[src/rtl/mem_pkg.sv]
// rtl/mem_pkg.sv - shared size encodings, FSM states and width defaults for the MEM stage
package mem_pkg;

    localparam int AW_DEF = 32;
    localparam int DW_DEF = 32;
    localparam int RW_DEF = 5;

    localparam logic [1:0] SZ_BYTE = 2'b00;
    localparam logic [1:0] SZ_HALF = 2'b01;
    localparam logic [1:0] SZ_WORD = 2'b10;

    typedef enum logic {
        IDLE = 1'b0,
        BUSY = 1'b1
    } mem_state_e;

    // Size 2'b11 behaves as a word everywhere.
    function automatic logic is_misaligned(input logic [1:0] size, input logic [1:0] lo);
        case (size)
            SZ_BYTE: return 1'b0;
            SZ_HALF: return lo[0];
            default: return (lo != 2'b00);
        endcase
    endfunction

    // Snap the low address bits onto the naturally aligned lane for the access size.
    function automatic logic [1:0] align_lo(input logic [1:0] size, input logic [1:0] lo);
        case (size)
            SZ_BYTE: return lo;
            SZ_HALF: return {lo[1], 1'b0};
            default: return 2'b00;
        endcase
    endfunction

endpackage

[src/rtl/mem_stage_unit_if.sv]
// rtl/mem_stage_unit_if.sv - req/ack data-memory port bundle
interface mem_stage_unit_if #(
    parameter int AW = 32,
    parameter int DW = 32
);
    logic          req;
    logic          we;
    logic [AW-1:0] addr;
    logic [3:0]    be;
    logic [DW-1:0] wdata;
    logic [DW-1:0] rdata;
    logic          ack;

    modport master (
        output req, we, addr, be, wdata,
        input  rdata, ack
    );

    modport slave (
        input  req, we, addr, be, wdata,
        output rdata, ack
    );
endinterface

[src/rtl/mem_lane_align.sv]
// rtl/mem_lane_align.sv - byte enables, store lane replication and load extraction
module mem_lane_align
    import mem_pkg::*;
#(
    parameter int DW = 32
) (
    input  logic [1:0]    size,
    input  logic          is_unsigned,
    input  logic [1:0]    addr_lo,
    input  logic [DW-1:0] wdata,
    input  logic [DW-1:0] rdata,
    output logic [3:0]    be,
    output logic [DW-1:0] wdata_lane,
    output logic [DW-1:0] rdata_ext
);

    logic [7:0]  byte_lane;
    logic [15:0] half_lane;

    // Lane selection for both directions; addr_lo is already aligned to the size.
    always_comb begin
        be         = 4'b1111;
        wdata_lane = wdata;
        rdata_ext  = rdata;
        byte_lane  = rdata[{addr_lo, 3'b000} +: 8];
        half_lane  = rdata[{addr_lo[1], 4'b0000} +: 16];
        case (size)
            SZ_BYTE: begin
                be         = 4'b0001 << addr_lo;
                wdata_lane = {4{wdata[7:0]}};
                rdata_ext  = {{24{~is_unsigned & byte_lane[7]}}, byte_lane};
            end
            SZ_HALF: begin
                be         = 4'b0011 << {addr_lo[1], 1'b0};
                wdata_lane = {2{wdata[15:0]}};
                rdata_ext  = {{16{~is_unsigned & half_lane[15]}}, half_lane};
            end
            default: begin
                be         = 4'b1111;
                wdata_lane = wdata;
                rdata_ext  = rdata;
            end
        endcase
    end

endmodule

[src/rtl/mem_stage_unit.sv]
// rtl/mem_stage_unit.sv - MEM stage: data-memory access, stall and MEM/WB register (MEM_MISALIGN_TRAP_EN enables misalignment trap)
module mem_stage_unit
    import mem_pkg::*;
#(
    parameter int AW = AW_DEF,
    parameter int DW = DW_DEF,
    parameter int RW = RW_DEF
) (
    input  logic          clk,
    input  logic          rst,
    input  logic          in_valid,
    input  logic          in_mem_read,
    input  logic          in_mem_write,
    input  logic [1:0]    in_size,
    input  logic          in_unsigned,
    input  logic [AW-1:0] in_addr,
    input  logic [DW-1:0] in_wdata,
    input  logic [RW-1:0] in_rd,
    input  logic          in_reg_write,
    output logic          stall,
    mem_stage_unit_if.master dmem,
    output logic          wb_valid,
    output logic          wb_reg_write,
    output logic [RW-1:0] wb_rd,
    output logic [DW-1:0] wb_data,
    output logic          wb_exc
);

    if (DW != 32) begin : g_dw_check
        $error("mem_stage_unit: DW must be 32");
    end

    mem_state_e state;
    mem_state_e next_state;

    logic          mem_op;
    logic          trap;
    logic          start;
    logic [1:0]    in_lo;

    logic [1:0]    cap_size;
    logic          cap_unsigned;
    logic [1:0]    cap_lo;
    logic [RW-1:0] cap_rd;
    logic          cap_reg_write;
    logic          cap_store;
    logic [AW-1:0] cap_addr;

    logic [1:0]    al_size;
    logic          al_unsigned;
    logic [1:0]    al_lo;
    logic [3:0]    lane_be;
    logic [DW-1:0] lane_wdata;
    logic [DW-1:0] lane_rdata;

    assign mem_op = in_mem_read | in_mem_write;
    assign in_lo  = align_lo(in_size, in_addr[1:0]);

`ifdef MEM_MISALIGN_TRAP_EN
    assign trap = in_valid & mem_op & is_misaligned(in_size, in_addr[1:0]);
`else
    assign trap = 1'b0;
`endif

    assign start = in_valid & mem_op & ~trap;

    // In IDLE the lane unit shapes the incoming store; in BUSY it extracts the captured load.
    assign al_size     = (state == BUSY) ? cap_size     : in_size;
    assign al_unsigned = (state == BUSY) ? cap_unsigned : in_unsigned;
    assign al_lo       = (state == BUSY) ? cap_lo       : in_lo;

    mem_lane_align #(.DW(DW)) u_lane_align (
        .size        (al_size),
        .is_unsigned (al_unsigned),
        .addr_lo     (al_lo),
        .wdata       (in_wdata),
        .rdata       (dmem.rdata),
        .be          (lane_be),
        .wdata_lane  (lane_wdata),
        .rdata_ext   (lane_rdata)
    );

    // FSM state register.
    always_ff @(posedge clk or negedge rst) begin
        if (!rst) begin
            state <= IDLE;
        end else begin
            state <= next_state;
        end
    end

    // Next state and stall; stall is forced low while reset is asserted.
    always_comb begin
        next_state = state;
        stall      = 1'b0;
        case (state)
            IDLE: begin
                if (start) begin
                    next_state = BUSY;
                    stall      = 1'b1;
                end
            end
            BUSY: begin
                stall = ~dmem.ack;
                if (dmem.ack) begin
                    next_state = IDLE;
                end
            end
            default: next_state = IDLE;
        endcase
        if (!rst) begin
            stall = 1'b0;
        end
    end

    // Memory request, captured access context and the MEM/WB register.
    always_ff @(posedge clk or negedge rst) begin
        if (!rst) begin
            dmem.req      <= 1'b0;
            dmem.we       <= 1'b0;
            dmem.addr     <= '0;
            dmem.be       <= '0;
            dmem.wdata    <= '0;
            cap_size      <= SZ_BYTE;
            cap_unsigned  <= 1'b0;
            cap_lo        <= 2'b00;
            cap_rd        <= '0;
            cap_reg_write <= 1'b0;
            cap_store     <= 1'b0;
            cap_addr      <= '0;
            wb_valid      <= 1'b0;
            wb_reg_write  <= 1'b0;
            wb_rd         <= '0;
            wb_data       <= '0;
            wb_exc        <= 1'b0;
        end else begin
            wb_valid <= 1'b0;
            wb_exc   <= 1'b0;
            case (state)
                IDLE: begin
                    if (start) begin
                        dmem.req      <= 1'b1;
                        dmem.we       <= in_mem_write;
                        dmem.addr     <= {in_addr[AW-1:2], 2'b00};
                        dmem.be       <= lane_be;
                        dmem.wdata    <= in_mem_write ? lane_wdata : '0;
                        cap_size      <= in_size;
                        cap_unsigned  <= in_unsigned;
                        cap_lo        <= in_lo;
                        cap_rd        <= in_rd;
                        cap_reg_write <= in_reg_write;
                        cap_store     <= in_mem_write;
                        cap_addr      <= in_addr;
                    end else if (in_valid) begin
                        wb_valid     <= 1'b1;
                        wb_exc       <= trap;
                        wb_reg_write <= in_reg_write & ~trap;
                        wb_rd        <= in_rd;
                        wb_data      <= DW'(in_addr);
                    end
                end
                BUSY: begin
                    if (dmem.ack) begin
                        dmem.req     <= 1'b0;
                        wb_valid     <= 1'b1;
                        wb_reg_write <= cap_reg_write;
                        wb_rd        <= cap_rd;
                        wb_data      <= cap_store ? DW'(cap_addr) : lane_rdata;
                    end
                end
                default: ;
            endcase
        end
    end

endmodule

[src/flat_wrapper.sv]
// flat-port wrapper written by rule: the top's interface ports become plain ports
module mem_stage_unit_flat import mem_pkg::*;
#(
    parameter int AW = AW_DEF,
    parameter int DW = DW_DEF,
    parameter int RW = RW_DEF
)
  (clk, rst, in_valid, in_mem_read, in_mem_write, in_size, in_unsigned, in_addr, in_wdata, in_rd, in_reg_write, stall, wb_valid, wb_reg_write, wb_rd, wb_data, wb_exc, dmem_req, dmem_we, dmem_addr, dmem_be, dmem_wdata, dmem_rdata, dmem_ack);
  mem_stage_unit_if #(.AW(AW), .DW(DW)) dmem_i ();
  input  logic clk;
  input  logic rst;
  input  logic in_valid;
  input  logic in_mem_read;
  input  logic in_mem_write;
  input  logic [1:0] in_size;
  input  logic in_unsigned;
  input  logic [AW-1:0] in_addr;
  input  logic [DW-1:0] in_wdata;
  input  logic [RW-1:0] in_rd;
  input  logic in_reg_write;
  output logic stall;
  output logic wb_valid;
  output logic wb_reg_write;
  output logic [RW-1:0] wb_rd;
  output logic [DW-1:0] wb_data;
  output logic wb_exc;
  output wire logic [$bits(dmem_i.req)-1:0] dmem_req;
  output wire logic [$bits(dmem_i.we)-1:0] dmem_we;
  output wire logic [$bits(dmem_i.addr)-1:0] dmem_addr;
  output wire logic [$bits(dmem_i.be)-1:0] dmem_be;
  output wire logic [$bits(dmem_i.wdata)-1:0] dmem_wdata;
  input wire logic [$bits(dmem_i.rdata)-1:0] dmem_rdata;
  input wire logic [$bits(dmem_i.ack)-1:0] dmem_ack;
  assign dmem_req = dmem_i.req;
  assign dmem_we = dmem_i.we;
  assign dmem_addr = dmem_i.addr;
  assign dmem_be = dmem_i.be;
  assign dmem_wdata = dmem_i.wdata;
  assign dmem_i.rdata = dmem_rdata;
  assign dmem_i.ack = dmem_ack;
  mem_stage_unit #(.AW(AW), .DW(DW), .RW(RW)) u_core (.clk(clk), .rst(rst), .in_valid(in_valid), .in_mem_read(in_mem_read), .in_mem_write(in_mem_write), .in_size(in_size), .in_unsigned(in_unsigned), .in_addr(in_addr), .in_wdata(in_wdata), .in_rd(in_rd), .in_reg_write(in_reg_write), .stall(stall), .dmem(dmem_i), .wb_valid(wb_valid), .wb_reg_write(wb_reg_write), .wb_rd(wb_rd), .wb_data(wb_data), .wb_exc(wb_exc));
endmodule
[config.mk]
export PLATFORM = asap7
export DESIGN_NAME = mem_stage_unit_flat
export DESIGN_NICKNAME = d
export VERILOG_FILES = /design/src/rtl/mem_pkg.sv /design/src/rtl/mem_stage_unit_if.sv /design/src/rtl/mem_lane_align.sv /design/src/rtl/mem_stage_unit.sv /design/src/flat_wrapper.sv
export SDC_FILE = /design/constraint.sdc
export NUM_CORES = 1
export LEC_CHECK = 0
export BUFFER_PORTS_ARGS = -buffer_cell BUFx2_ASAP7_75t_R
export CAP_MARGIN = 15
export CORE_ASPECT_RATIO = 1.2
export CORE_UTILIZATION = 51
export CORNER = BC
export DETAILED_ROUTE_END_ITERATION = 8
export GPL_TIMING_DRIVEN = 0
export PLACE_DENSITY = 0.79
export SLEW_MARGIN = 20
export SYNTH_ARGS = -nofsm -noshare
export SYNTH_HDL_FRONTEND = slang
export SYNTH_SLANG_ARGS = --single-unit
export TNS_END_PERCENT = 100
[constraint.sdc]
# times in ps, capacitances in fF
create_clock -name clk -period 460 [get_ports clk]
set_input_delay 92 -clock clk [delete_from_list [all_inputs] [get_ports clk]]
set_output_delay 92 -clock clk [all_outputs]
set_load 2 [all_outputs]
Yosys cells after proc, flatten, opt, wreduce, memory -nomap -nowiden
Cells that the tools add are included.
W data, S select, Z words.
- register bits after elaboration: 151
- latch bits: 0
- bits in writable memories: 0
- memory bits (read-only): 0
- output and inout bits: 111
- logic and storage cells: 71
- memories: 0
- $add $sub $neg: 0
- $mul: 0
- div/mod/pow operators: 0
- $lt $le $gt $ge: 0
- equality and inequality tests: 6
- shift-type cells: 4
- mux-type cells: 33
- bitwise operators: 7
- reductions and logical operators: 5
- operators by type and width (operator ; number):
    $pmux W32 S2 ; 3
    $mux W32 ; 5
    $shiftx A32 B6 Y16 ; 1
    $shiftx A32 B6 Y8 ; 1
    $mux W5 ; 3
    $mux W1 ; 12
    $pmux W1 S2 ; 5
    $pmux W5 S2 ; 1
    $pmux W4 S2 ; 1
    $ne A2 B2 Y1 const B ; 3
    $eq A2 B1 Y1 const B ; 2
    $logic_not A2 Y1 ; 2
    $mux W2 ; 2
    $pmux W2 S2 ; 1
    $reduce_and A2 Y1 ; 2
    $shl A1 B2 Y4 const A ; 1
    $shl A2 B2 Y4 const A ; 1
    $and A1 B1 Y1 ; 3
    $not A1 Y1 ; 3
    $reduce_and A3 Y1 ; 1
    $ne A2 B1 Y1 const B ; 1
    $or A1 B1 Y1 ; 1

Logic depth before layout (Yosys ltp)
Gate-level depths: netlist of the first run.
- depth in word-level cells: 9
- depth in mapped cells: 9

Modules after synthesis
From an unflattened synthesis of the first run, not the netlist that was laid out.
- cells, all modules: 807
- area, all modules: 106.696 µm²
- by module, submodules not included (module ; times used ; cells an instance ; area each (µm²) ; seq. area each (µm²)):
    mem_stage_unit ; 1 ; 608 ; 86.999 ; 45.869
    mem_lane_align ; 1 ; 199 ; 19.698 ; 0.000

Worst setup path after synthesis of the first run
OpenSTA, ideal clock, no wires.
- path type: input to output
- from: in in_mem_write
- to: out stall
- arrival time: 171.6 ps
- required time: 368.0 ps
- slack: 196.4 ps
- stages on the path: 4
- path buffers: 1
- cell sequence: BUFx2 > OAI21x1 > OAI21x1 > AND2x2
- longest elaborated chain between the ends: 5
- RTL lines (item ; RTL line ; RTL):
    start, declared ; flat_wrapper.sv:14 ; input logic in_mem_write;
    $or A1 B1 Y1 ; mem_stage_unit.sv:56 ; assign mem_op = in_mem_read | in_mem_write;
    $and A1 B1 Y1 ; mem_stage_unit.sv:65 ; assign start = in_valid & mem_op & ~trap;
    $mux W1 ; mem_stage_unit.sv:98 ; if (start) begin
    $pmux W1 S2 ; mem_stage_unit.sv:96 ; case (state)
    $mux W1 ; mem_stage_unit.sv:111 ; if (!rst) begin
    end, declared ; flat_wrapper.sv:21 ; output logic stall;
No other way between the ends.

Final worst setup path of the first run
- from: reg u_core.state
- to: out stall
- longest elaborated chain between the ends: 3
- RTL lines (item ; RTL line ; RTL):
    start, declared ; mem_stage_unit.sv:33 ; mem_state_e state;
    start signal, assigned ; mem_stage_unit.sv:88 ; state <= next_state;
    $not A1 Y1 (no line) ; -- ;
    $pmux W1 S2 (*) ; mem_stage_unit.sv:96 ;
    $mux W1 (*) ; mem_stage_unit.sv:111 ;
Mark *: on every way between the ends. The rest lies on a longest branch, timed or not.

==> results of run 1 <==
final cells by class:
type                    count  area (µm²)
well taps                 114       3.324
flip-flops and latches    121       45.87
clock buffers              23       4.316
fillers                  1145       65.87
inverters                 114       5.001
repair buffers            219       16.48
clock inverters             9      0.7727
tie cells                 124       5.424
multi-input cells         444       44.73
plain buffers              89       6.838
worst paths after layout:
kind	end	slack, ps	cells past startpoint
min in group asynchronous	u_core.cap_addr[14]	38	1
worst max-delay path	stall	108	7
worst min-delay path	u_core.state	35	2
max in group asynchronous	u_core.state	353	2
worst min register to register	u_core.wb_rd[0]	40	1
worst max register to register	u_core.wb_data[3]	212	8
per-stage QoR:
stage | util | cells | cell area (µm²) | setup slack, ps | power [µW]
floorplan | - | 892 | 107.9 | 196.4 | 1067
global placement | 0.6394 | 1223 | 127.0 | 36.44 | 1283
detailed placement | 0.6427 | 1225 | 127.7 | 153.1 | 1289
CTS | 0.6684 | 1257 | 132.8 | 112.8 | 1730
global route | 0.6684 | 1257 | 132.8 | 103.1 | 1779
finish | 0.6684 | 1257 | 132.8 | 107.9 | 1731
registers in the layout (all words and copies together) (netlist names), 2 cells and up:
register           count
u_core.cap_size        2
u_core.cap_rd          5
u_core.wb_data        32
u_core.dmem.be         4
u_core.dmem.wdata     32
u_core.cap_addr       31
u_core.cap_lo          2
u_core.wb_rd           5
report_power, final:
group	switching [µW]	internal, µW
sequential	44.3	502
combinational	377	362
clock	176	269
synthesized netlist by cell type (all sizes together) (12+ instances only):
cell type	n
NOR2	12
AO32	34
DFFASRHQN	121
OA21	23
OR2	13
OA211	15
AND3	42
NAND2	15
AND2	90
AO21	117
OR3	15
AO221	45
INV	114
BUF	89
placed cells by master, fill, tap and decap left out, types with 3 or more instances in the layout:
cell type and count:
BUFx2 302, DFFASRHQNx1 121, TIEHIx1 121, INVx1 113
AO21x1 107, AND2x2 89, AO221x1 45, AND3x1 42
AO32x1 34, OA21x2 23, BUFx10 16, NAND2x1 15
OA211x2 15, OR3x1 15, OR2x2 13, NOR2x1 12
AO21x2 10, AOI21x1 8, OAI21x1 8, BUFx8 5
INVx3 4, TIELOx1 3, INVx5 3
routing by layer:
layer,vias up,global-route usage
M7,-,0
M3,850,0.2689
M4,132,0.05372
M2,4763,0.2818
M5,0,0.03942
M1,3206,-
M6,0,0
cell families (layout without fill, tap and decap cells):
| kind of cell | count (synthesis) | count (layout) | synth area share |
|---|---|---|---|
| flops | 121 | 121 | 0.4474 |
| buf+inv | 203 | 454 | 0.1155 |
| compound gates | 257 | 257 | 0.2762 |
| simple gates | 187 | 187 | 0.1601 |
| other cells | 2 | 124 | 0.0008532 |
==> impl_metrics.yaml, run 1 <==
run_status:
  status: "complete, no violations"
logic_synthesis:
  yosys-top-cells-area: "DFFASRHQNx1 (45%), AO21x1 (9.1%), AND2x2 (7.6%), AO221x1 (6.4%), BUFx2 (6.0%)"
  yosys.area.top_type_share: 0.4474
  ys_types: 29
  synth_cells: 770
  yosys_warnings: 1
  avgSynthCellArea_um2: 0.1332
  synth_flop_cell: "DFFASRHQNx1"
  synth_area_leader_cell: "DFFASRHQNx1"
  ys_ff_latch: 121
  ys_async_sr_fraction: 1.000
  synthesis.area_um2: 102.5
  ys_seq_area_frac: 0.4474
critical_path:
  cp_slowest_cell: "DFFASRHQNx1"
  worstPathCellList: "BUFx6f > BUFx12f > BUFx2 > BUFx2 > OAI21x1 > AND2x2 > BUFx2"
  crit_path_end_kind: "output pin"
  critPathMaxFanout: 10
  slowest_delay_ps: 42
  startpoint_type: "flop"
  cp_common_cell: "BUFx2"
  r2r_start: "u_core.state"
  path_buf_inv: 5
  critPathKind: "reg -> out"
  cp.arrival_ps: 260
  crit_start: "u_core.state"
  required_ps: 368
  path_delay_family: "buffers and inverters"
timing:
  post-route-period-util: 0.7653
  fin_crit_ps: 352.1
  fin_skew_ps: 7.572
  hold_slack_ps: 35.04
  fmax_mhz: 2840
  finalHoldViolCount: 0
  slew_viol_final: 0
  relSlewSlack: 0.7134
  tns_ps: 0
  setup_viol: 0
  max_slew.worst_pin.slew_ps: 91.70
  grt_setup_unrepaired: "no"
clock_tree:
  cts_made_buffers: 17
  cts_resized: 0
  cts_tree: "done"
  clkTransAtPathRegs_ps: 11
  cts_setup_buffers: 0
  root_buffer: "BUFx4"
  cts_hold_buf: 0
  cts.path.max_buffers: 2
  ctsHtreeMaxLevel: 4
  insertion_delay_ps: 65
  clock_sink_count: 121
floorplan:
  core.rowCount: 57
  dieArea_um2: 262.0
  dieWidth_um: 14.94
  core_area_um2: 198.6
  ioPinCount: 222
  die_h_um: 17.53
  start_util: 0.5162
route:
  top_layer: "M5"
  routed_wl_mm: 2.846
  wl_m4_um: 434
  wl_per_cell_um: 2.264
  via_per_inst: 7.121
  m3_length_mm: 1.407
  via_count: 8951
  drcViolationCount: 0
  first_pass_iters: 4
  m2_length_um: 879
  postRouteAntennaNets: 0
  first_iter_violations: 332
pwr:
  leakagePower_uw: 0.06463
  p_per_area_nw_per_um2: 13040
  peakVddDrop_uv: 3571
global_route:
  gr-total-overflow: 0
  track_usage: 0.1312
  grt_first_pass_wirelength_mm: 4.275
  grt_pass1_vias: 8085
  grt_max_degree: 49
final_layout:
  diodes: 0
  drive_above_1_share: 0.4357
  syn2layout_area_growth_pct: 29.48
  nets: 1241
flow_run:
  max_cap_viol_count: 0
placement:
  port_buffers: 217
  dp_hpwl_mm: 2.214
  gp_congestion: 0.6153
hold_path:
  hold_start: "dmem_ack"
  hold_path_class: "in -> reg"
(Power assumes the default switching activity.)
==> run 2: changes to the inputs <==
Settings changed: CORE_UTILIZATION 51 to 49.
Clock period 460 ps to 320 ps, I/O delays scaled along.
==> run 2 against run 1 <==
Effect of this change:
- final area about the same
- sequential power grew 44%
- critical endpoint unchanged
- worst hold slack lost 25 ps
- power is 45% higher
- die area rose by 3.6%
- global-route usage decreased by 0.34 points
==> impl_metrics.yaml, run 2 (synthesized netlist as in run 1, its figures left out) <==
global_route:
  grt_pass1_vias: 8296
  gr-total-overflow: 0
  track_usage: 0.1278
  grt_max_degree: 49
  grt_first_pass_wirelength_mm: 4.351
route:
  first_pass_iters: 4
  drcViolationCount: 0
  routed_wl_mm: 2.886
  wl_per_cell_um: 2.296
  via_per_inst: 7.047
  via_count: 8858
  first_iter_violations: 307
  postRouteAntennaNets: 0
clock_tree:
  ctsHtreeMaxLevel: 4
  cts.path.max_buffers: 2
  cts_tree: "done"
  clkTransAtPathRegs_ps: 11
  root_buffer: "BUFx4"
  cts_hold_buf: 0
  cts_setup_buffers: 0
  insertion_delay_ps: 62
  clock_sink_count: 121
  cts_made_buffers: 17
  cts_resized: 0
critical_path:
  cp_slowest_cell: "DFFASRHQNx1"
  slowest_delay_ps: 42
  critPathKind: "reg -> out"
  r2r_cells: 8
  required_ps: 256
  startpoint_type: "flop"
  worstPathCellList: "BUFx6f > BUFx12f > AND2x2 > OAI21x1 > OAI21x1 > AND2x2 > BUFx2"
  cp.arrival_ps: 241
  critPathMaxFanout: 10
  crit_path_end_kind: "output pin"
floorplan:
  dieArea_um2: 271.3
  core.rowCount: 58
  dieWidth_um: 15.20
  die_h_um: 17.85
  core_area_um2: 206.3
  start_util: 0.4969
  ioPinCount: 222
timing:
  fin_crit_ps: 305.1
  grt_setup_unrepaired: "no"
  max_slew.worst_pin.slew_ps: 110.4
  setup_viol: 0
  hold_slack_ps: 10.15
  slew_viol_final: 0
  fmax_mhz: 3277
  fin_skew_ps: 3.984
  post-route-period-util: 0.9535
  finalHoldViolCount: 0
  relSlewSlack: 0.6550
  tns_ps: 0
final_layout:
  diodes: 0
  nets: 1240
  fillers: 1178
  drive_above_1_share: 0.4347
  syn2layout_area_growth_pct: 29.58
  final_common_cell: "BUFx2"
  reg_top3: "u_core.dmem.wdata (32), u_core.wb_data (32), u_core.cap_addr (31)"
  mostFrequentLayoutCells: "BUFx2 (300), DFFASRHQNx1 (121), TIEHIx1 (121)"
run_status:
  status: "complete, no violations"
placement:
  gp_congestion: 0.6158
  port_buffers: 217
  dp_hpwl_mm: 2.233
hold_path:
  worst_hold_path.num_cells: 2
  hold_path_class: "in -> reg"
pwr:
  p_per_area_nw_per_um2: 18890
  peakVddDrop_uv: 5455
  leakagePower_uw: 0.06479
  p_total_uw: 2509
flow_run:
  max_cap_viol_count: 0
==> run 2: where the power goes <==
group	internal [µW]	switching [µW]
clock	407	253
sequential	722	63.1
combinational	520	543
==> run 2: path summary, 6_finish.rpt <==
| path | from | endpoint | slack (ps) |
|---|---|---|---|
| min reg2reg | u_core.wb_rd[1] | u_core.wb_rd[1] | 39 |
| max | u_core.state | stall | 15 |
| max reg2reg | u_core.state | u_core.wb_data[6] | 62 |
| min in group asynchronous | rst | u_core.cap_addr[11] | 17 |
| max in group asynchronous | rst | u_core.cap_unsigned | 225 |
| min | dmem_ack | u_core.state | 10 |
==> run 2: area by class of cell <==
class | count | area (µm²) | share of cell area
inverters | 114 | 5.001 | 0.03764
plain buffers | 88 | 6.765 | 0.05092
flip-flops and latches | 121 | 45.87 | 0.3453
clock buffers | 22 | 4.476 | 0.03369
clock inverters | 9 | 0.7290 | 0.005487
well taps | 116 | 3.383 | 0.02546
repair buffers | 219 | 16.48 | 0.1240
tie cells | 124 | 5.424 | 0.04083
multi-input cells | 444 | 44.73 | 0.3367
==> run 2: per-stage QoR <==
stage	instance area, µm²	utilization	setup slack [ps]	cells
after floorplan	107.9	-	103.3	892
after global placement	127.1	0.6158	-47.65	1225
after detailed placement	127.7	0.6190	61.86	1227
after CTS	132.9	0.6442	4.961	1258
after global routing	132.9	0.6439	7.971	1257
final	132.9	0.6439	14.87	1257
==> run 2: routing by layer <==
metal	track usage	up-vias	routed length (µm)
M7	0	-	0
M6	0	0	0
M5	0.04199	2	136
M4	0.05744	143	500
M3	0.2590	879	1390
M2	0.2715	4631	858
M1	-	3203	-
==> run 2: worst max-delay path, delay by kind of cell (launching register included) <==
family | cells | cell delay [ps]
compound gates | 2 | 42
buf+inv | 3 | 48
flops | 1 | 42
simple gates | 2 | 43
==> run 3: changes to the inputs <==
Settings changed: CORE_ASPECT_RATIO 1.2 to not set.
==> run 3 against run 2 <==
Effect of this change:
- clock skew barely moved
- utilization fell by 0.31 points
- clock power fell by 5.6%
- critical path depth did not move
- critical path type unchanged
- largest power group unchanged
==> impl_metrics.yaml, run 3 (synthesized netlist as in run 1, its figures left out) <==
route:
  via_per_inst: 7.224
  drcViolationCount: 0
  wl_per_cell_um: 2.306
  routed_wl_mm: 2.871
  first_pass_iters: 4
  via_count: 8994
  postRouteAntennaNets: 0
  first_iter_violations: 255
clock_tree:
  cts_hold_buf: 0
  cts_made_buffers: 17
  cts_tree: "done"
  cts_setup_buffers: 0
  clock_sink_count: 121
  clkTransAtPathRegs_ps: 12
  root_buffer: "BUFx4"
  ctsHtreeMaxLevel: 4
  insertion_delay_ps: 63
  cts_resized: 0
  cts.path.max_buffers: 2
final_layout:
  multiInputGateArea_um2: 44.73
  mostFrequentLayoutCells: "BUFx2 (301), DFFASRHQNx1 (121), TIEHIx1 (121)"
  fillers: 1170
  diodes: 0
  reg_top3: "u_core.dmem.wdata (32), u_core.wb_data (32), u_core.cap_addr (31)"
  seq_area_um2: 45.87
  syn2layout_area_growth_pct: 28.95
  drive_above_1_share: 0.4337
  utilization: 0.6408
  final_common_cell: "BUFx2"
  nets: 1240
timing:
  fin_crit_ps: 304.6
  finalHoldViolCount: 0
  relSlewSlack: 0.6685
  slew_viol_final: 0
  post-route-period-util: 0.9519
  grt_setup_unrepaired: "no"
  fin_skew_ps: 3.997
  fmax_mhz: 3283
  setup_ws_ps: 15.39
  max_slew.worst_pin.slew_ps: 106.1
  setup_viol: 0
floorplan:
  start_util: 0.4969
  core.rowCount: 53
  dieWidth_um: 16.47
  dieArea_um2: 271.1
  ioPinCount: 222
  core_area_um2: 206.3
  die_h_um: 16.47
flow_run:
  max_cap_viol_count: 0
critical_path:
  r2r_cells: 8
  cp.arrival_ps: 241
  required_ps: 256
  r2r_start: "u_core.state"
  ff2ff_setup_slack_ps: 71
  worst_r2r_endpoint: "u_core.wb_data[6]"
  startpoint_type: "flop"
  crit_path_end_kind: "output pin"
  critPathMaxFanout: 10
  critPathKind: "reg -> out"
pwr:
  p_per_area_nw_per_um2: 18690
  p_total_uw: 2471
  peakVddDrop_uv: 5996
  leakagePower_uw: 0.06442
placement:
  dp_hpwl_mm: 2.251
  port_buffers: 217
  gp_congestion: 0.6062
  dp_worst_setup_slack_ps: 67.80
global_route:
  gr-total-overflow: 0
  track_usage: 0.1288
  grt_first_pass_wirelength_mm: 4.312
  grt_pass1_vias: 8164
  grt_max_degree: 49
run_status:
  status: "complete, no violations"
hold_path:
  hold_path_class: "in -> async"
run 3: changes by cell type in the layout (fill, tap and decap cells not counted), sizes merged:
cell,before,now
BUF,329,330
INV,123,120
run 3: worst max-delay path by stage:
stage	start	end	slack (ps)	cells after the start
after floorplan	in_size[1]	u_core.wb_data[18]	103	7
after global placement	rst	stall	-46	3
after detailed placement	rst	stall	68	4
after CTS	u_core.state	stall	8	7
after global routing	u_core.state	stall	7	7
final	u_core.state	stall	15	7
run 3: report_power, final:
group | total (µW) | internal, µW | leakage [µW] | switching (µW)
registers | 786 | 722 | 0.0138 | 63.2
logic | 1060 | 520 | 0.0462 | 541
clock network | 624 | 386 | 0.00443 | 238
run 3: metrics by stage:
step	instances	instance area [µm²]	hold WS, ps	setup TNS [ps]
3_5_place_dp	1217	127.4	38.78	0
4_1_cts	1246	132.3	9.568	0
5_1_grt	1245	132.2	8.036	0
2_1_floorplan	892	107.9	37.10	0
6_report	1245	132.2	6.017	0
3_3_place_gp	1215	126.8	38.71	-45.70
run 3: critical path, cell delays in order, from the launching register on:
cell,delay (ps)
DFFASRHQNx1,42
BUFx6f,18
BUFx12f,15
AND2x2,25
OAI21x1,31
OAI21x1,14
AND2x2,18
BUFx2,15
run 3: layout make-up:
cell class / count / area share
Buffer: 88 / 0.05117
Clock buffer: 23 / 0.03308
Clock inverter: 6 / 0.003639
Inverter: 114 / 0.03783
Multi-Input combinational cell: 444 / 0.3383
Sequential cell: 121 / 0.3469
Tap cell: 106 / 0.02338
Tie cell: 124 / 0.04102
Timing Repair Buffer: 219 / 0.1246
run 3: per-layer routing:
| metal | track usage | vias up | part of all wire | wire [µm] |
|---|---|---|---|---|
| M7 | 0 | - | 0 | 0 |
| M6 | 0 | 0 | 0 | 0 |
| M5 | 0.03601 | 0 | 0.046 | 132 |
| M4 | 0.06077 | 124 | 0.19 | 533 |
| M3 | 0.2477 | 923 | 0.46 | 1321 |
| M2 | 0.2912 | 4746 | 0.31 | 884 |
| M1 | - | 3201 | - | - |
